Note: the PDK is modified. The flow below ran on ASAP7 with modified .lib files, in which the cells' delays, pin capacitances and power were randomly rescaled. The results are therefore not those of the original ASAP7. The other PDK files (.lef, .gds, wire RC) are unchanged.

[src/rtl/x_oneshot_array.sv]
// x_oneshot_array: multi-channel one-shot with shared programmable deadtime,
// level/retrigger re-arm modes and a registered fired-channel count.
module x_oneshot_array #(
   parameter int NCH     = 8,
   parameter int DTBITS  = 4,
   parameter int CNTBITS = $clog2(NCH + 1)
) (
   input  logic               clock,
   input  logic               reset,
   input  logic [NCH-1:0]     d,
   input  logic [NCH-1:0]     mask_i,
   input  logic [DTBITS-1:0]  deadtime_i,
   input  logic               mode_i,
   output logic [NCH-1:0]     q,
   output logic [NCH-1:0]     busy,
   output logic [CNTBITS-1:0] q_cnt
);

   // one-hot encoding so the two all-zero/all-one codes fall back to IDLE
   localparam logic [1:0] S_IDLE = 2'b01;
   localparam logic [1:0] S_HOLD = 2'b10;

   logic [1:0]         r_state [NCH];
   logic [1:0]         w_next  [NCH];
   logic [DTBITS-1:0]  r_cnt   [NCH];
   logic [NCH-1:0]     w_trig;
   logic [NCH-1:0]     w_rel;
   logic [NCH-1:0]     w_busy;
   logic [NCH-1:0]     r_q;
   logic [DTBITS-1:0]  r_dt;
   logic               r_mode;
   logic [CNTBITS-1:0] r_qcnt;
   logic [CNTBITS-1:0] w_pop;

   always_ff @(posedge clock) begin
      for (int i = 0; i < NCH; i++) begin
         if (reset) r_state[i] <= S_IDLE;
         else       r_state[i] <= w_next[i];
      end
   end

   always_comb begin
      for (int i = 0; i < NCH; i++) begin
         w_next[i] = S_IDLE;
         case (r_state[i])
            S_IDLE:  w_next[i] = w_trig[i] ? S_HOLD : S_IDLE;
            S_HOLD:  w_next[i] = w_rel[i]  ? S_IDLE : S_HOLD;
            default: w_next[i] = S_IDLE;
         endcase
      end
   end

   always_comb begin
      w_trig = '0;
      w_rel  = '0;
      w_busy = '0;
      for (int i = 0; i < NCH; i++) begin
         w_trig[i] = d[i] & ~mask_i[i] & (r_state[i] == S_IDLE);
         w_rel[i]  = (r_cnt[i] == '0) & (r_mode | ~d[i]);
         w_busy[i] = (r_state[i] == S_HOLD);
      end
   end

   always_comb begin
      w_pop = '0;
      for (int i = 0; i < NCH; i++) begin
         w_pop = w_pop + CNTBITS'(r_q[i]);
      end
   end

   always_ff @(posedge clock) begin
      if (reset) begin
         r_dt   <= '0;
         r_mode <= 1'b0;
         r_q    <= '0;
         r_qcnt <= '0;
         for (int i = 0; i < NCH; i++) r_cnt[i] <= '0;
      end else begin
         r_dt   <= deadtime_i;
         r_mode <= mode_i;
         r_q    <= w_trig;
         r_qcnt <= w_pop;
         for (int i = 0; i < NCH; i++) begin
            if (w_trig[i])
               r_cnt[i] <= r_dt;
            else if (w_busy[i] && r_cnt[i] != '0)
               r_cnt[i] <= r_cnt[i] - 1'b1;
         end
      end
   end

   assign q     = r_q;
   assign busy  = w_busy;
   assign q_cnt = r_qcnt;

endmodule
[config.mk]
export PLATFORM = asap7
export DESIGN_NAME = x_oneshot_array
export DESIGN_NICKNAME = d
export VERILOG_FILES = /design/src/rtl/x_oneshot_array.sv
export SDC_FILE = /design/constraint.sdc
export NUM_CORES = 1
export LEC_CHECK = 0
export BUFFER_PORTS_ARGS = -buffer_cell BUFx2_ASAP7_75t_R
export CORE_UTILIZATION = 54
export CORNER = TC
export DETAILED_ROUTE_END_ITERATION = 10
export PLACE_DENSITY = 0.76
export SLEW_MARGIN = 20
export SYNTH_ARGS = -nofsm -noshare
export SYNTH_HDL_FRONTEND = slang
export SYNTH_SLANG_ARGS = --single-unit
export TC_NLDM_LIB_FILES = /design/modified/asap7sc7p5t_AO_RVT_TT_nldm_211120.lib /design/modified/asap7sc7p5t_INVBUF_RVT_TT_nldm_220122.lib /design/modified/asap7sc7p5t_OA_RVT_TT_nldm_211120.lib /design/modified/asap7sc7p5t_SIMPLE_RVT_TT_nldm_211120.lib /design/modified/asap7sc7p5t_SEQ_RVT_TT_nldm_220123.lib
[constraint.sdc]
# times in ps, capacitances in fF
create_clock -name clock -period 734 [get_ports clock]
set_input_delay 73.4 -clock clock [delete_from_list [all_inputs] [get_ports clock]]
set_output_delay 73.4 -clock clock [all_outputs]
set_load 2 [all_outputs]
[asap7_excerpts/config.mk]
# Excerpt of asap7/config.mk
# The design's config.mk overrides what is set with ?=.
export DONT_USE_CELLS          = *x1p*_ASAP7* *xp*_ASAP7*
export DONT_USE_CELLS          += SDF* ICG*
export PLACE_DENSITY ?= 0.60
export MIN_ROUTING_LAYER       ?= M2
export MIN_CLK_ROUTING_LAYER   ?= M4
export MAX_ROUTING_LAYER       ?= M7
[asap7_excerpts/tech.lef]
# Excerpt of asap7/lef/asap7_tech_1x_201209.lef
LAYER M2
  TYPE ROUTING ;
  DIRECTION HORIZONTAL ;
  WIDTH 0.018 ;
  PITCH 0.045 0.036 ;
END M2
LAYER M3
  TYPE ROUTING ;
  DIRECTION VERTICAL ;
  PITCH 0.036 ;
  WIDTH 0.018 ;
END M3
LAYER M4
  TYPE ROUTING ;
  DIRECTION HORIZONTAL ;
  PITCH 0.048 ;
  WIDTH 0.024 ;
END M4
LAYER M5
  TYPE ROUTING ;
  DIRECTION VERTICAL ;
  PITCH 0.048 ;
  WIDTH 0.024 ;
END M5
LAYER M6
  TYPE ROUTING ;
  DIRECTION HORIZONTAL ;
  PITCH 0.064 ;
  WIDTH 0.032 ;
END M6
LAYER M7
  TYPE ROUTING ;
  DIRECTION VERTICAL ;
  PITCH 0.064 ;
  WIDTH 0.032 ;
  TYPE ROUTING ;
  DIRECTION VERTICAL ;
END M7
# Excerpt of asap7/lef/asap7sc7p5t_28_R_1x_220121a.lef
SITE asap7sc7p5t
  CLASS CORE ;
  SIZE 0.054 BY 0.270 ;
END asap7sc7p5t
[asap7_excerpts/setRC.tcl]
# Excerpt of asap7/setRC.tcl
# Resistance in kohm and capacitance in fF, per um of wire. Final timing uses extracted values instead.
set_layer_rc -layer M2 -resistance 4.62311E-02 -capacitance 1.84542E-01
set_layer_rc -layer M3 -resistance 3.63251E-02 -capacitance 1.53955E-01
set_layer_rc -layer M4 -resistance 2.03083E-02 -capacitance 1.89434E-01
set_layer_rc -layer M5 -resistance 1.93005E-02 -capacitance 1.71593E-01
set_layer_rc -layer M6 -resistance 1.18619E-02 -capacitance 1.76146E-01
set_layer_rc -layer M7 -resistance 1.25311E-02 -capacitance 1.47030E-01
set_wire_rc -signal -resistance 3.23151E-02 -capacitance 1.73323E-01
set_wire_rc -clock -resistance 5.13971E-02 -capacitance 1.44549E-01
[asap7_excerpts/modified/cells.lib]
/* Modified .lib (not the original ASAP7 values) */
/* An excerpt, not the whole library; the values are the modified ones that the flow read. It holds,
   for a selection of cell families, the type with the most total area after synthesis (run 1). Some
   cells of the worst setup path after synthesis (run 1) are included. Delay tables are given for
   some arcs of that path, cut to the rows and columns near its slews and loads. Of an arc's
   conditions, only those that set its delay on the path are kept. The other tables are samples, cut
   to their first index points. Units and nominal conditions, the same in each file, are given once.
   Everything else is left out. */
/* /design/modified/asap7sc7p5t_AO_RVT_TT_nldm_211120.lib (modified) */
library (asap7sc7p5t_AO_RVT_TT_nldm_211120) {
  delay_model : table_lookup;
  capacitive_load_unit (1,ff);
  leakage_power_unit : "1pW";
  time_unit : "1ps";
  voltage_unit : "1V";
  input_threshold_pct_fall : 50;
  input_threshold_pct_rise : 50;
  nom_voltage : 0.7;
  output_threshold_pct_fall : 50;
  output_threshold_pct_rise : 50;
  slew_lower_threshold_pct_fall : 10;
  slew_lower_threshold_pct_rise : 10;
  slew_upper_threshold_pct_fall : 90;
  slew_upper_threshold_pct_rise : 90;
  lu_table_template (delay_template_7x7_x1) {
    variable_1 : input_net_transition;
    variable_2 : total_output_net_capacitance;
  }
  cell (AO21x1_ASAP7_75t_R) {
    area : 0.08748;
    leakage_power () {
      value : 182;
    }
    pin (Y) {
      direction : output;
      function : "(A1 * A2) + (B)";
      timing () {
        related_pin : "A1";
        timing_sense : positive_unate;
        timing_type : combinational;
        cell_rise (delay_template_7x7_x1) {
          index_1 ("5, 10");
          index_2 ("0.72, 1.44, 2.88");
          values ( \
            "20.3625, 24.3591, 31.6214", \
            "21.7155, 25.7102, 32.9658" \
          );
        }
      }
    }
    pin (A1) {
      direction : input;
      capacitance : 0.394778;
    }
    pin (A2) {
      direction : input;
      capacitance : 0.404714;
    }
    pin (B) {
      direction : input;
      capacitance : 0.405223;
    }
  }
}
/* /design/modified/asap7sc7p5t_INVBUF_RVT_TT_nldm_220122.lib (modified) */
library (asap7sc7p5t_INVBUF_RVT_TT_nldm_211120) {
  lu_table_template (delay_template_7x7_x1) {
    variable_1 : input_net_transition;
    variable_2 : total_output_net_capacitance;
  }
  power_lut_template (power_template_7x7_x1) {
    variable_1 : input_transition_time;
    variable_2 : total_output_net_capacitance;
  }
  cell (BUFx2_ASAP7_75t_R) {
    area : 0.0729;
    leakage_power () {
      value : 177.354;
    }
    pin (Y) {
      direction : output;
      function : "A";
      timing () {
        related_pin : "A";
        timing_sense : positive_unate;
        timing_type : combinational;
        cell_rise (delay_template_7x7_x1) {
          index_1 ("5, 10");
          index_2 ("1.44, 2.88");
          values ( \
            "14.2255, 17.0106", \
            "15.7187, 18.4453" \
          );
        }
      }
      internal_power () {
        related_pin : "A";
        rise_power (power_template_7x7_x1) {
          index_1 ("5, 10");
          index_2 ("1.44, 2.88, 5.76");
          values ( \
            "0.213765, 0.223988, 0.233219", \
            "0.209282, 0.218656, 0.22911" \
          );
        }
      }
    }
    pin (A) {
      direction : input;
      capacitance : 0.55565;
    }
  }
  cell (INVx1_ASAP7_75t_R) {
    area : 0.04374;
    leakage_power () {
      value : 136.594;
    }
    pin (Y) {
      direction : output;
      function : "!A";
      timing () {
        related_pin : "A";
        timing_sense : negative_unate;
        timing_type : combinational;
        cell_fall (delay_template_7x7_x1) {
          index_1 ("10, 20, 40");
          index_2 ("0.72, 1.44, 2.88");
          values ( \
            "9.64128, 12.6995, 18.546", \
            "12.6326, 16.7179, 23.0021", \
            "16.5862, 22.2782, 30.729" \
          );
        }
      }
      internal_power () {
        related_pin : "A";
        rise_power (power_template_7x7_x1) {
          index_1 ("5, 10");
          index_2 ("0.72, 1.44, 2.88");
          values ( \
            "0.117929, 0.121014, 0.123099", \
            "0.11275, 0.115661, 0.116552" \
          );
        }
      }
    }
    pin (A) {
      direction : input;
      capacitance : 0.626127;
    }
  }
}
/* /design/modified/asap7sc7p5t_OA_RVT_TT_nldm_211120.lib (modified) */
library (asap7sc7p5t_OA_RVT_TT_nldm_211120) {
  lu_table_template (delay_template_7x7_x1) {
    variable_1 : input_net_transition;
    variable_2 : total_output_net_capacitance;
  }
  cell (OA21x2_ASAP7_75t_R) {
    area : 0.10206;
    leakage_power () {
      value : 320.08;
    }
    pin (Y) {
      direction : output;
      function : "(A1 * B) + (A2 * B)";
      timing () {
        related_pin : "A1";
        timing_sense : positive_unate;
        timing_type : combinational;
        cell_rise (delay_template_7x7_x1) {
          index_1 ("5, 10, 20");
          index_2 ("1.44, 2.88");
          values ( \
            "15.5658, 18.2874", \
            "16.6882, 19.4079", \
            "19.1311, 21.8095" \
          );
        }
      }
    }
    pin (A1) {
      direction : input;
      capacitance : 0.493669;
    }
    pin (A2) {
      direction : input;
      capacitance : 0.520553;
    }
    pin (B) {
      direction : input;
      capacitance : 0.509662;
    }
  }
}
/* /design/modified/asap7sc7p5t_SIMPLE_RVT_TT_nldm_211120.lib (modified) */
library (asap7sc7p5t_SIMPLE_RVT_TT_nldm_211120) {
  lu_table_template (delay_template_7x7_x1) {
    variable_1 : input_net_transition;
    variable_2 : total_output_net_capacitance;
  }
  cell (AND2x2_ASAP7_75t_R) {
    area : 0.08748;
    pin (Y) {
      direction : output;
      function : "(A * B)";
      timing () {
        related_pin : "B";
        timing_sense : positive_unate;
        timing_type : combinational;
        cell_fall (delay_template_7x7_x1) {
          index_1 ("10, 20");
          index_2 ("1.44, 2.88, 5.76");
          values ( \
            "17.1793, 19.7619, 24.1567", \
            "20.2292, 22.795, 27.202" \
          );
        }
      }
    }
    pin (A) {
      direction : input;
      capacitance : 0.405994;
    }
    pin (B) {
      direction : input;
      capacitance : 0.44211;
    }
  }
  cell (AND4x1_ASAP7_75t_R) {
    area : 0.10206;
    leakage_power () {
      value : 195.311;
    }
    pin (Y) {
      direction : output;
      function : "(A * B * C * D)";
    }
    pin (A) {
      direction : input;
      capacitance : 0.499481;
    }
    pin (B) {
      direction : input;
      capacitance : 0.464118;
    }
    pin (C) {
      direction : input;
      capacitance : 0.461415;
    }
    pin (D) {
      direction : input;
      capacitance : 0.476934;
    }
  }
  cell (FAx1_ASAP7_75t_R) {
    area : 0.20412;
    leakage_power () {
      value : 284.333;
    }
    pin (CON) {
      direction : output;
      function : "(!A * !B) + (!A * !CI) + (!B * !CI)";
    }
    pin (SN) {
      direction : output;
      function : "(A * B * !CI) + (A * !B * CI) + (!A * B * CI) + (!A * !B * !CI)";
      timing () {
        related_pin : "B";
        timing_sense : positive_unate;
        timing_type : combinational;
        when : "(A * !CI)";
        cell_rise (delay_template_7x7_x1) {
          index_1 ("20, 40, 80");
          index_2 ("0.72, 1.44, 2.88, 5.76");
          values ( \
            "28.3623, 38.0763, 57.3367, 95.3865", \
            "32.7283, 42.6623, 61.8774, 99.9015", \
            "39.6062, 50.876, 71.6942, 109.797" \
          );
        }
      }
    }
    pin (A) {
      direction : input;
      capacitance : 1.80869;
    }
    pin (B) {
      direction : input;
      capacitance : 1.97674;
    }
    pin (CI) {
      direction : input;
      capacitance : 1.47952;
    }
  }
  cell (NAND2x1_ASAP7_75t_R) {
    area : 0.08748;
    leakage_power () {
      value : 185.208;
    }
    pin (Y) {
      direction : output;
      function : "(!A) + (!B)";
      timing () {
        related_pin : "A";
        timing_sense : negative_unate;
        timing_type : combinational;
        cell_rise (delay_template_7x7_x1) {
          index_1 ("5, 10");
          index_2 ("0.72, 1.44, 2.88");
          values ( \
            "12.3487, 15.8761, 22.7561", \
            "14.3901, 18.0333, 24.8903" \
          );
        }
      }
    }
    pin (A) {
      direction : input;
      capacitance : 0.891165;
    }
    pin (B) {
      direction : input;
      capacitance : 0.891298;
    }
  }
  cell (NOR2x1_ASAP7_75t_R) {
    area : 0.08748;
    leakage_power () {
      value : 118.17;
    }
    pin (Y) {
      direction : output;
      function : "(!A * !B)";
      timing () {
        related_pin : "A";
        timing_sense : negative_unate;
        timing_type : combinational;
        cell_rise (delay_template_7x7_x1) {
          index_1 ("5, 10");
          index_2 ("0.72, 1.44");
          values ( \
            "11.7751, 15.3347", \
            "13.6828, 17.2705" \
          );
        }
      }
    }
    pin (A) {
      direction : input;
      capacitance : 0.801088;
    }
    pin (B) {
      direction : input;
      capacitance : 0.813744;
    }
  }
  cell (OR4x1_ASAP7_75t_R) {
    area : 0.10206;
    leakage_power () {
      value : 189.201;
    }
    pin (Y) {
      direction : output;
      function : "(A) + (B) + (C) + (D)";
      timing () {
        related_pin : "A";
        timing_sense : positive_unate;
        timing_type : combinational;
        cell_rise (delay_template_7x7_x1) {
          index_1 ("5, 10, 20");
          index_2 ("0.72, 1.44");
          values ( \
            "9.31258, 11.4279", \
            "10.4821, 12.5874", \
            "12.4933, 14.5999" \
          );
        }
      }
    }
    pin (A) {
      direction : input;
      capacitance : 0.411361;
    }
    pin (B) {
      direction : input;
      capacitance : 0.38078;
    }
    pin (C) {
      direction : input;
      capacitance : 0.377966;
    }
    pin (D) {
      direction : input;
      capacitance : 0.39139;
    }
  }
  cell (XNOR2x2_ASAP7_75t_R) {
    area : 0.16038;
    pin (Y) {
      direction : output;
      function : "(A * B) + (!A * !B)";
      timing () {
        related_pin : "B";
        timing_sense : negative_unate;
        timing_type : combinational;
        when : "!A";
        cell_fall (delay_template_7x7_x1) {
          index_1 ("10, 20");
          index_2 ("1.44, 2.88, 5.76");
          values ( \
            "42.3796, 46.688, 53.7644", \
            "45.5035, 49.8408, 56.9078" \
          );
        }
      }
    }
    pin (A) {
      direction : input;
      capacitance : 0.865663;
    }
    pin (B) {
      direction : input;
      capacitance : 0.83691;
    }
  }
  cell (XOR2x2_ASAP7_75t_R) {
    area : 0.16038;
    leakage_power () {
      value : 607.809;
    }
    pin (Y) {
      direction : output;
      function : "(A * !B) + (!A * B)";
    }
    pin (A) {
      direction : input;
      capacitance : 0.819545;
    }
    pin (B) {
      direction : input;
      capacitance : 0.865108;
    }
  }
}
/* /design/modified/asap7sc7p5t_SEQ_RVT_TT_nldm_220123.lib (modified) */
library (asap7sc7p5t_SEQ_RVT_TT_nldm_220123) {
  lu_table_template (delay_template_7x7) {
    variable_1 : input_net_transition;
    variable_2 : total_output_net_capacitance;
  }
  power_lut_template (passive_power_template_7x1) {
    variable_1 : input_transition_time;
  }
  cell (DFFHQNx1_ASAP7_75t_R) {
    area : 0.2916;
    leakage_power () {
      value : 578.937;
    }
    pin (QN) {
      direction : output;
      function : "IQN";
      timing () {
        related_pin : "CLK";
        timing_sense : non_unate;
        timing_type : rising_edge;
        cell_rise (delay_template_7x7) {
          index_1 ("5, 10");
          index_2 ("1.44, 2.88, 5.76");
          values ( \
            "43.4771, 50.1437, 61.3221", \
            "44.9313, 51.5994, 62.7762" \
          );
        }
      }
    }
    pin (CLK) {
      direction : input;
      capacitance : 0.455747;
      internal_power () {
        when : "(!D * !QN)";
        fall_power (passive_power_template_7x1) {
          index_1 ("5, 10");
          values ( \
            "0.70582, 0.701598" \
          );
        }
      }
    }
    pin (D) {
      direction : input;
      capacitance : 0.536469;
    }
    ff (IQN,IQNN) {
      clocked_on : "CLK";
      next_state : "!D";
    }
  }
}
The following results are with the modified .lib, not the original.
## Yosys cells after proc, flatten, opt, wreduce, memory -nomap -nowiden

Memory sizes are Yosys's and may differ from the RTL's.
Cells that the tools add are included.

| storage, ports and cells | value |
|---|---|
| memories | 2 |
| input bits | 23 |
| output and inout port bits | 20 |
| flip-flop bits (word level) | 17 |
| RAM bits | 48 |

Memories:

| name | depth | width | read ports | clocked after Yosys merged registers in | write ports | RTL line | source |
|---|---|---|---|---|---|---|---|
| r_cnt | 8 | 4 | 8 | 0 | 8 | 25 | `logic [DTBITS-1:0] r_cnt [NCH];` |
| r_state | 8 | 2 | 8 | 0 | 8 | 23 | `logic [1:0] r_state [NCH];` |

| operators by class | value |
|---|---|
| bitwise operators | 72 |
| muxes and demuxes | 107 |
| eq/ne operators | 16 |
| add/subtract/negate cells | 15 |
| reductions and logical operators | 24 |

Operator list:

| cell | count |
|---|---|
| 2-to-1 mux 4 bit | 16 |
| 2-to-1 mux 1 bit | 59 |
| 2-to-1 mux 2 bit | 24 |
| logical NOT 4 bit | 8 |
| OR 1 bit | 32 |
| case mux 2 bit (2 select lines) | 8 |
| nonzero test 4 bit | 8 |
| subtractor 4 x 1 -> 4 bit, second input constant | 8 |
| bitwise AND 1 bit | 24 |
| adder 4 x 1 -> 4 bit | 4 |
| equality test 2 x 1 -> 1 bit, second input constant | 8 |
| equality test 2 bit, second input constant | 8 |
| inverter 1 bit | 16 |
| logical AND 1 bit | 8 |
| adder 3 x 1 -> 4 bit | 1 |
| adder 2 x 1 -> 3 bit | 1 |
| adder 1 x 1 -> 2 bit | 1 |

## Longest topological paths before layout

Gate-level depths: netlist (run 1).

| depth | value |
|---|---|
| depth after elaboration | 8 |
| gate-level depth with buffers | 9 |

## Least setup slack after synthesis (run 1)

OpenSTA, ideal clock, no wires.

| timing | value |
|---|---|
| path type | reg2reg |
| start | register r_q[1], in the netlist q[1] |
| end | register r_qcnt[1], in the netlist q_cnt[1] |
| path buffers | 0 |
| required time | 729.8 ps |
| stages on the path, launching flop included | 9 |
| slack | 404.6 ps |
| arrival | 325.1 ps |
| period minus slack after synthesis | 329.4 ps |
| cells stage by stage | DFFHQNx1 > FAx1 > FAx1 > INVx1 > FAx1 > XNOR2x2 > XNOR2x2 > XNOR2x2 > AND2x2 |

| between the ends | value |
|---|---|
| longest elaborated chain between the ends | 7 |

Ends and longest elaborated chain:

| element | RTL line | source |
|---|---|---|
| start: declaration | 29 | `logic [NCH-1:0] r_q;` |
| start signal: assignment | 81 | `r_q <= w_trig;` |
| adder 1 x 1 -> 2 bit | 67 | `w_pop = w_pop + CNTBITS'(r_q[i]);` |
| adder 2 x 1 -> 3 bit | 67 |  |
| adder 3 x 1 -> 4 bit | 67 |  |
| adder 4 x 1 -> 4 bit (4 in a row) | 67 |  |
| end signal: assignment | 82 | `r_qcnt <= w_pop;` |
| end: declaration | 32 | `logic [CNTBITS-1:0] r_qcnt;` |

No other way between the ends.
A chain may end at the register's enable or synchronous reset.

## Worst setup path in the final report (run 1)

Ends and elaborated chain as after synthesis.

## The excerpt's cells in the synthesized netlist (run 1)

Cells by type:

| cell | count | area (um^2) |
|---|---|---|
| DFFHQNx1 | 65 | 18.954 |
| INVx1 | 78 | 3.412 |
| BUFx2 | 35 | 2.552 |
| AND4x1 | 22 | 2.245 |
| AND2x2 | 22 | 1.925 |
| OA21x2 | 18 | 1.837 |
| OR4x1 | 18 | 1.837 |
| NOR2x1 | 16 | 1.400 |
| NAND2x1 | 13 | 1.137 |
| AO21x1 | 11 | 0.962 |
| XOR2x2 | 6 | 0.962 |
| XNOR2x2 | 4 | 0.642 |
| FAx1 | 3 | 0.612 |
| other types (23) | 101 | 11.999 |
| all cells | 412 | 50.476 |

## Worst setup path after synthesis (run 1), arc by arc

OpenSTA, ideal clock, no wires.

| start of the path | value |
|---|---|
| path type | reg2reg |
| clock arrival at the launching flip-flop | 0.0 ps |

Arcs:

| cell | arc | edges | input slew (ps) | load capacitance (fF) | arc delay (ps) | output arrival (ps) |
|---|---|---|---|---|---|---|
| DFFHQNx1 | CLK -> QN | rise -> rise | 0.0 | 2.60 | 47.4 | 47.4 |
| FAx1 | B -> SN | rise -> rise | 29.2 | 1.48 | 40.7 | 88.1 |
| FAx1 | CI -> CON | rise -> fall | 41.8 | 2.69 | 28.1 | 116.2 |
| FAx1 | CON -> SN | fall -> rise | 38.1 | 0.63 | 15.4 | 131.6 |
| INVx1 | A -> Y | rise -> fall | 27.5 | 1.48 | 19.0 | 150.6 |
| FAx1 | CI -> CON | fall -> rise | 20.7 | 3.12 | 31.9 | 182.5 |
| XNOR2x2 | A -> Y | rise -> fall | 55.9 | 0.74 | 52.4 | 234.9 |
| XNOR2x2 | B -> Y | fall -> rise | 12.0 | 0.84 | 34.4 | 269.4 |
| XNOR2x2 | B -> Y | rise -> fall | 11.9 | 0.44 | 40.0 | 309.4 |
| AND2x2 | B -> Y | fall -> fall | 10.7 | 0.53 | 15.8 | 325.1 |

| end of the path | value |
|---|---|
| arrival | 325.1 ps |
| required time | 729.8 ps |
| slack | 404.6 ps |

The following results are with the modified .lib, not the original.
==> impl_metrics.json, run 1 <==
{
  "drt-pass1-iter-count": 3,
  "grt_pass1_vias": 3291,
  "diodes": 0,
  "io_pins": 43,
  "io_buffers": 42,
  "cts_buffer_depth": 2,
  "ys_seq_elements": 65,
  "wl_per_cell_um": 1.774,
  "async_flop_share": 0,
  "wl_m2_um": 354,
  "worstMarginPinSlew_ps": 158.5,
  "die_area_sq_um": 136.1,
  "hold_ws_ps": 30.34,
  "maxCapViolations": 0,
  "slew_viol_final": 0,
  "grt.overflow.total": 0,
  "worstReg2RegEnd": "q_cnt[1]$_SDFF_PP0_",
  "whs_path_depth": 2,
  "final-hold-violation-count": 0,
  "syn_inst": 412,
  "htreeDepth": 3,
  "viasPerCell": 6.942,
  "clock_skew_ps": 6.074,
  "vdd_drop_max_mv": 1.466,
  "clock-sinks": 65,
  "ctsRootBufferMaster": "BUFx2",
  "r2r_setup_slack_ps": 382,
  "ant_nets": 0,
  "status": "completed",
  "final_common_cell": "INVx1",
  "cts_buffers": 9,
  "r2r_start": "q[1]$_SDFF_PP0_",
  "drc": 0,
  "syn_nets": 438,
  "grt_pass1_wl_mm": 1.466,
  "vias": 3499,
  "route.m4.wl_um": 91,
  "die_w_um": 11.67,
  "finalNetCount": 455,
  "yosysSeqAreaShare": 0.3755,
  "m3_length_um": 421,
  "ys.warnings.count": 1,
  "place_inst": 488,
  "post_cts.repair.setup_buffers": 0,
  "drive_gt1_frac": 0.3203,
  "grt_max_degree": 49,
  "setup_tns_ps": 0,
  "holdPathEnd": "r_dt[2]$_SDFF_PP0_",
  "timing.fmax_mhz": 2844,
  "start_kind": "register",
  "hold_class": "in -> reg",
  "hp-start": "deadtime_i[2]",
  "insertion_delay_ps": 53,
  "drt_wl_total_um": 894,
  "power_density_nw_per_um2": 4624,
  "synth_cell_types": 36,
  "synthFlopType": "DFFHQNx1",
  "grt_util_all_layers": 0.08292,
  "place_congestion": 0.5307,
  "worstSetupPathType": "reg -> reg",
  "worstPathMaxFanout": 5,
  "postCtsHoldBufs": 0,
  "finish.cell_count_without_fillers": 504,
  "finalSetupViolations": 0,
  "crit_path_end_kind": "register",
  "start_util": 0.5557,
  "tritoncts": "built",
  "rsz0062_at_grt": "no",
  "core-area_sq_um": 90.83,
  "die_h_um": 11.67,
  "dp_hpwl_um": 642,
  "drtIter0Drc": 152,
  "synth_area_sq_um": 50.48,
  "period_share": 0.4790,
  "rows": 35,
  "p_leak_nw": 102.2,
  "slew_headroom": 0.5045,
  "period_minus_slack_ps": 351.6,
  "synth.avg_cell_area_sq_um": 0.1225,
  "cts.clk_slew.worst_paths_ps": 31,
  "mostFrequentLayoutCells": "78 x INVx1, 65 x DFFHQNx1, 51 x BUFx2",
  "cp_data_arrival_time_ps": 397,
  "syn_to_final_growth_pct": 8.001,
  "worst-r2r-cell-count": 8,
  "required_ps": 780,
  "cts_resized": 0
}
-- metrics by stage --
stage            util  total power, mW  cell area, sq um  worst slack [ps]
6_report       0.6002           0.2521             54.51             382.4
3_3_place_gp   0.5822           0.1768             52.88             396.5
4_1_cts        0.6002           0.2526             54.51             381.8
5_1_grt        0.6002           0.2579             54.51             373.5
3_5_place_dp   0.5822           0.1773             52.88             386.2
2_1_floorplan       -           0.1728             50.48             404.6
-- state kept, by name, summed over array words and instances, names as in the netlist --
| register | cells |
|---|---|
| q | 8 |
| q_cnt | 4 |
| r_cnt | 32 |
| r_dt | 4 |
| r_mode | 1 |
| r_state | 16 |
-- power by group --
part           switching (mW)  total, mW  internal (mW)
sequential            0.00439      0.140          0.135
combinational          0.0155     0.0323         0.0167
clock                  0.0413     0.0802         0.0388
total                  0.0612      0.252          0.191
-- how the worst max path moves through the flow --
stage	startpoint	end	slack, ps
2_1_floorplan	q[1]$_SDFF_PP0_	q_cnt[1]$_SDFF_PP0_	405
3_3_place_gp	q[1]$_SDFF_PP0_	q_cnt[1]$_SDFF_PP0_	397
3_5_place_dp	q[1]$_SDFF_PP0_	q_cnt[1]$_SDFF_PP0_	386
4_1_cts	q[1]$_SDFF_PP0_	q_cnt[1]$_SDFF_PP0_	382
5_1_grt	q[1]$_SDFF_PP0_	q_cnt[1]$_SDFF_PP0_	374
6_report	q[1]$_SDFF_PP0_	q_cnt[1]$_SDFF_PP0_	382
-- routing by layer --
metal / vias to the layer above / share of wire / track usage
M1: 1414 / - / -
M2: 1854 / 0.40 / 0.1914
M3: 198 / 0.47 / 0.1584
M4: 33 / 0.10 / 0.03104
M5: 0 / 0.030 / 0.02418
M6: 0 / 0 / 0
M7: - / 0 / 0
-- logic make-up (layout without fill, tap and decap cells) --
family | count (synthesis) | in the layout | synth area share
AOI/OAI and AO/OA | 80 | 80 | 0.1932
and+or+nand+nor | 136 | 136 | 0.2594
DFF | 65 | 65 | 0.3755
buffers and inverters | 117 | 139 | 0.1254
adders and majority gates | 4 | 4 | 0.01473
xor gates and xnor gates | 10 | 10 | 0.03177
-- layout make-up --
class | instances | area, sq um
Clock buffer | 12 | 1.268
Multi-Input combinational cell | 230 | 25.19
Sequential cell | 65 | 18.95
Clock inverter | 4 | 0.3645
Tap cell | 70 | 2.041
Fill cell | 468 | 36.32
Timing Repair Buffer | 43 | 3.149
Inverter | 80 | 3.543
-- synth_stat cells (2+ instances only) --
cell | number | area, sq um
AO21x1 | 11 | 0.9623
FAx1 | 3 | 0.6124
OA21x2 | 18 | 1.837
AND3x1 | 10 | 0.8748
NOR2x1 | 16 | 1.400
AND4x1 | 22 | 2.245
NAND3x1 | 6 | 0.9623
OAI22x1 | 11 | 1.604
OR5x1 | 2 | 0.2333
OA33x2 | 7 | 1.021
OA22x2 | 3 | 0.4374
AO221x1 | 4 | 0.5832
OA211x2 | 4 | 0.4666
AND5x1 | 2 | 0.2333
AOI211x1 | 2 | 0.3499
INVx1 | 78 | 3.412
DFFHQNx1 | 65 | 18.95
OR4x1 | 18 | 1.837
AND2x2 | 22 | 1.925
OR3x1 | 14 | 1.225
AO32x1 | 4 | 0.4666
NAND2x1 | 13 | 1.137
OAI21x1 | 6 | 0.6998
OR2x2 | 10 | 0.8748
XNOR2x2 | 4 | 0.6415
AOI21x1 | 8 | 0.9331
XOR2x2 | 6 | 0.9623
BUFx2 | 35 | 2.552
-- worst max-delay path, stage by stage, from the launching register on --
cell,delay [ps]
DFFHQNx1,56
FAx1,49
FAx1,54
INVx1,21
FAx1,51
OR2x2,23
XNOR2x2,42
XNOR2x2,33
AND2x2,16
No activity file was read; power rests on OpenSTA's default activity.
==> inputs of run 2 (changes only) <==
--- a/config.mk
+++ b/config.mk
@@ -6,10 +6,10 @@
 export NUM_CORES = 1
 export LEC_CHECK = 0
 export BUFFER_PORTS_ARGS = -buffer_cell BUFx2_ASAP7_75t_R
-export CORE_UTILIZATION = 54
+export CORE_UTILIZATION = 53
 export CORNER = TC
 export DETAILED_ROUTE_END_ITERATION = 10
-export PLACE_DENSITY = 0.76
+export PLACE_DENSITY = 0.78
 export SLEW_MARGIN = 20
 export SYNTH_ARGS = -nofsm -noshare
 export SYNTH_HDL_FRONTEND = slang
==> constraint.sdc (replaced) <==
# times in ps, capacitances in fF
create_clock -name clock -period 290 [get_ports clock]
set_input_delay 29 -clock clock [delete_from_list [all_inputs] [get_ports clock]]
set_output_delay 29 -clock clock [all_outputs]
set_load 2 [all_outputs]
The following results are with the modified .lib, not the original.
==> run 2 against run 1 <==
The flow now finishes with violations (setup timing). Setup slack got worse by 420 ps. Clock power grew to 2.7 times the previous value. Critical path depth stayed put. Register-to-register slack lost 420 ps. Largest power group unchanged.
==> impl_metrics.json, run 2 (synthesis results as in run 1) <==
{
  "status": "finished with violations",
  "violations": "setup timing",
  "slew_headroom": 0.7029,
  "crit_path_end_kind": "register",
  "grt_pass1_wl_mm": 1.469,
  "grt_max_degree": 37,
  "timing.fmax_mhz": 3034,
  "required_ps": 330,
  "finalNetCount": 477,
  "syn_to_final_growth_pct": 11.87,
  "power_mw": 0.6615,
  "crit_buf_inv": 1,
  "viasPerCell": 6.810,
  "top_register": "r_cnt",
  "clock_skew_ps": 4.320,
  "largest_reg_flops": 32,
  "cts_buffer_depth": 2,
  "cts_resized": 0,
  "crit_slowest_cell": "DFFHQNx1",
  "worstMarginPinSlew_ps": 95.07,
  "drc": 0,
  "drtIter0Drc": 87,
  "place_congestion": 0.5415,
  "insertion_delay_ps": 51,
  "worstPathMaxFanout": 4,
  "die_h_um": 11.76,
  "die_area_sq_um": 138.3,
  "power_density_nw_per_um2": 11710,
  "utilization": 0.6148,
  "core-area_sq_um": 91.85,
  "finalSetupViolations": 4,
  "drt-pass1-iter-count": 3,
  "routed.top_layer": "M5",
  "m3_length_um": 430,
  "drt_wl_total_um": 881,
  "mostFrequentLayoutCells": "78 x INVx1, 65 x DFFHQNx1, 60 x BUFx2",
  "grt_util_all_layers": 0.08079,
  "io_buffers": 42,
  "htreeDepth": 3,
  "setup_slack_ps": -39.55,
  "diodes": 0,
  "hold_class": "in -> reg",
  "period_minus_slack_ps": 329.5,
  "slew_viol_final": 0,
  "cts_buffers": 9,
  "critPathTopFamily": "adder cells",
  "grt_pass1_vias": 3399,
  "cts.clk_slew.worst_paths_ps": 26,
  "start_kind": "register",
  "p_leak_nw": 105.7,
  "clock-sinks": 65,
  "drive_gt1_frac": 0.3531,
  "start_util": 0.5495,
  "tritoncts": "built",
  "die_w_um": 11.76,
  "rows": 35,
  "route.m4.wl_um": 72,
  "ctsRootBufferMaster": "BUFx2",
  "io_pins": 43,
  "hold_ws_ps": 4.525,
  "period_share": 1.136,
  "finish.cell_count_without_fillers": 526,
  "cp_data_arrival_time_ps": 369,
  "place_inst": 497,
  "rsz0062_at_grt": "yes",
  "vdd_drop_max_mv": 4.066,
  "vias": 3582,
  "worstSetupPathType": "reg -> reg",
  "dp_hpwl_um": 644,
  "setup_tns_ps": -77.00,
  "final-hold-violation-count": 0,
  "cp_cell_sequence": "FAx1 > FAx1 > INVx1 > FAx1 > XNOR2x2 > XNOR2x2 > XNOR2x2 > AND2x2",
  "max_stage_delay_ps": 53,
  "grt.overflow.total": 0,
  "final_common_cell": "INVx1",
  "wl_per_cell_um": 1.675,
  "wl_m2_um": 340,
  "ant_nets": 0,
  "maxCapViolations": 0
}
[run 2: repair_timing]
action / 4_1_cts / 5_1_grt
setup buffers: 6 / 3
endpoints found under the setup margin: 4 / 4
endpoints found under the hold margin: 5 / 2
hold buffers: 5 / 2
cloned: 0 / 0
pin swaps: 4 / 2
[run 2: layout make-up]
type | count | area [sq um]
repair buffers | 65 | 4.972
well taps | 70 | 2.041
inverters | 80 | 3.543
clock buffers | 16 | 1.764
multi-input cells | 230 | 25.19
flip-flops and latches | 65 | 18.95
fillers | 486 | 35.39
[run 2: layer usage]
layer | vias to the layer above | global-route usage
M6 | 0 | 0
M7 | - | 0
M4 | 35 | 0.02134
M3 | 183 | 0.1591
M1 | 1458 | -
M2 | 1906 | 0.1823
M5 | 0 | 0.03238
[run 2: worst min-delay path: stages]
cell,delay (ps)
BUFx2,12
BUFx2,14
AND2x2,14
[run 2: path summary, 6_finish.rpt]
path,startpoint,endpoint,slack (ps),depth (start not counted)
worst max-delay path,q[3]$_SDFF_PP0_,q_cnt[1]$_SDFF_PP0_,-40,8
worst min-delay path,deadtime_i[3],r_dt[3]$_SDFF_PP0_,5,3
worst max register to register,q[3]$_SDFF_PP0_,q_cnt[1]$_SDFF_PP0_,-40,8
worst min register to register,r_cnt[1][3]$_SDFFCE_PN0P_,r_cnt[1][3]$_SDFFCE_PN0P_,42,1
[run 2: stage by stage]
step / cell area (sq um) / worst slack (ps)
final: 56.47 / -39.55
after global routing: 56.47 / -51.64
after global placement: 53.67 / -37.73
after detailed placement: 53.67 / -44.19
after floorplan: 50.48 / -39.36
after CTS: 56.15 / -41.51
[run 2: power by group]
part           internal (mW)  leakage, nW  switching (mW)
Clock                  0.127         2.79          0.0909
Combinational         0.0491         66.6          0.0407
Sequential             0.343         36.3          0.0109
Total                  0.519          106           0.142
==> inputs of run 3 (changes only) <==
--- a/config.mk
+++ b/config.mk
@@ -6,10 +6,11 @@
 export NUM_CORES = 1
 export LEC_CHECK = 0
 export BUFFER_PORTS_ARGS = -buffer_cell BUFx2_ASAP7_75t_R
-export CORE_UTILIZATION = 53
+export CORE_UTILIZATION = 54
 export CORNER = TC
 export DETAILED_ROUTE_END_ITERATION = 10
-export PLACE_DENSITY = 0.78
+export PLACE_DENSITY = 0.76
+export REMOVE_ABC_BUFFERS = 1
 export SLEW_MARGIN = 20
 export SYNTH_ARGS = -nofsm -noshare
 export SYNTH_HDL_FRONTEND = slang
==> constraint.sdc (replaced) <==
# times in ps, capacitances in fF
create_clock -name clock -period 330 [get_ports clock]
set_input_delay 33 -clock clock [delete_from_list [all_inputs] [get_ports clock]]
set_output_delay 33 -clock clock [all_outputs]
set_load 2 [all_outputs]
The following results are with the modified .lib, not the original.
==> run 3 against run 2 <==
The flow still finishes with violations (setup timing). Setup slack gained 33 ps. Register-to-register slack gained 33 ps. Cell area shrank 2.7%. Fmax shrank 2.0%. Critical path depth is the same. Clock power shrank 35%. Via count shrank 3.9%. Global-route usage is essentially flat.
==> impl_metrics.json, run 3 (synthesis results as in run 1) <==
{
  "status": "finished with violations",
  "violations": "setup timing",
  "die_w_um": 11.67,
  "worstPathMaxFanout": 5,
  "die_h_um": 11.67,
  "vdd_drop_max_mv": 3.276,
  "start_kind": "register",
  "cts_resized": 0,
  "worstReg2RegEnd": "q_cnt[1]$_SDFF_PP0_",
  "syn_to_final_growth_pct": 8.897,
  "power_mw": 0.5292,
  "worstMarginPinSlew_ps": 99.96,
  "hold_class": "in -> reg",
  "drt_wl_total_um": 852,
  "cts.clk_slew.worst_paths_ps": 24,
  "clock-sinks": 65,
  "grt_max_degree": 48,
  "rows": 35,
  "required_ps": 371,
  "insertion_delay_ps": 51,
  "setup_slack_ps": -6.378,
  "vias": 3443,
  "largest_reg_flops": 32,
  "worstSetupPathType": "reg -> reg",
  "power_density_nw_per_um2": 9628,
  "grt.overflow.total": 0,
  "viasPerCell": 6.725,
  "drc": 0,
  "period_minus_slack_ps": 336.4,
  "place_congestion": 0.5203,
  "wl_per_cell_um": 1.664,
  "tritoncts": "built",
  "ant_nets": 0,
  "final_common_cell": "INVx1",
  "r2r_setup_slack_ps": -6,
  "grt_pass1_vias": 3361,
  "htreeDepth": 3,
  "slew_viol_final": 0,
  "drive_gt1_frac": 0.3326,
  "cp_data_arrival_time_ps": 377,
  "slew_headroom": 0.6876,
  "io_buffers": 42,
  "final-hold-violation-count": 0,
  "whs_path_depth": 3,
  "route.m4.wl_um": 56,
  "drtIter0Drc": 67,
  "core-area_sq_um": 90.83,
  "timing.fmax_mhz": 2973,
  "finalSetupViolations": 1,
  "dp_hpwl_um": 618.3,
  "cts_buffers": 9,
  "period_share": 1.019,
  "finalNetCount": 465,
  "drt-pass1-iter-count": 4,
  "m3_length_um": 413,
  "rsz0062_at_grt": "yes",
  "hp-start": "deadtime_i[0]",
  "dpl-instance-area_sq_um": 53.38,
  "ctsRootBufferMaster": "BUFx2",
  "io_pins": 43,
  "mostFrequentLayoutCells": "78 x INVx1, 65 x DFFHQNx1, 59 x BUFx2",
  "utilization": 0.6051,
  "fillers": 502,
  "crit_path_end_kind": "register",
  "holdPathEnd": "r_dt[0]$_SDFF_PP0_",
  "design_area_sq_um": 54.97,
  "top_register": "r_cnt",
  "worst-r2r-cell-count": 8,
  "wl_m2_um": 351,
  "grt_util_all_layers": 0.08033,
  "r2r_start": "q[1]$_SDFF_PP0_",
  "start_util": 0.5557,
  "die_area_sq_um": 136.1,
  "maxCapViolations": 0,
  "grt_pass1_wl_mm": 1.438,
  "p_leak_nw": 102.3,
  "cts_buffer_depth": 2,
  "clock_skew_ps": 4.449,
  "diodes": 0
}
==> run 3: cell count changes in the layout (fill, tap and decap cells not counted) <==
| cell | previous run | this run |
|---|---|---|
| BUFx3 | 16 | 5 |
| BUFx2 | 60 | 59 |
| BUFx10 | 3 | 0 |
| BUFx6f | 0 | 1 |
==> run 3: worst max path at each step <==
stage                    start             endpoint  slack [ps]  cells past startpoint
2_1_floorplan  q[1]$_SDFF_PP0_  q_cnt[1]$_SDFF_PP0_          -3                      8
3_3_place_gp   q[1]$_SDFF_PP0_  q_cnt[1]$_SDFF_PP0_           1                      8
3_5_place_dp   q[1]$_SDFF_PP0_  q_cnt[1]$_SDFF_PP0_          -6                      8
4_1_cts        q[1]$_SDFF_PP0_  q_cnt[1]$_SDFF_PP0_          -7                      8
5_1_grt        q[1]$_SDFF_PP0_  q_cnt[1]$_SDFF_PP0_         -17                      8
6_report       q[1]$_SDFF_PP0_  q_cnt[1]$_SDFF_PP0_          -6                      8
==> run 3: area by class of cell <==
cell class | instances | area (sq um) | share of cell area
clock buffer | 14 | 1.225 | 0.02228
inverter | 80 | 3.543 | 0.06446
multi-input combinational | 230 | 25.19 | 0.4584
sequential | 65 | 18.95 | 0.3448
tap | 70 | 2.041 | 0.03714
timing repair buffer | 53 | 4.010 | 0.07294
==> run 3: what timing repair did <==
| action | in CTS | in global routing |
|---|---|---|
| hold buffers | 5 | 0 |
| endpoints found under the setup margin | 1 | 1 |
| setup buffers | 0 | 0 |
| hold endpoints to repair | 5 | 0 |
==> run 3: critical path, stage by stage, from the launching register on <==
cell and delay [ps]:
DFFHQNx1 54, FAx1 50, FAx1 52, INVx1 20, FAx1 20, XNOR2x2 40, XNOR2x2 42, XNOR2x2 34
AND2x2 16
==> run 3: stage by stage <==
step | std cells | setup WS (ps) | TNS [ps] | hold WS, ps
floorplan | 375 | -3.324 | -3.324 | 28.29
global placement | 493 | 0.9724 | 0 | 42.04
detailed placement | 493 | -5.502 | -5.502 | 42.66
CTS | 512 | -7.377 | -7.377 | 7.659
global route | 512 | -17.27 | -17.27 | 4.658
finish | 512 | -6.378 | -6.378 | 8.440
==> run 3: per-layer routing <==
metal / track usage / share of wire / vias up
M1: - / - / 1433
M2: 0.1778 / 0.41 / 1827
M7: 0 / 0 / -
M3: 0.1624 / 0.48 / 144
M5: 0.02755 / 0.034 / 2
M4: 0.02276 / 0.066 / 37
M6: 0 / 0.0012 / 0
==> run 3: report_power, final <==
part           leakage, nW  internal (mW)  switching, mW  total [mW]
clock network         1.68         0.0691         0.0733       0.142
logic                 64.3         0.0408         0.0350      0.0758
registers             36.3          0.301        0.00963       0.311
total                  102          0.411          0.118       0.529
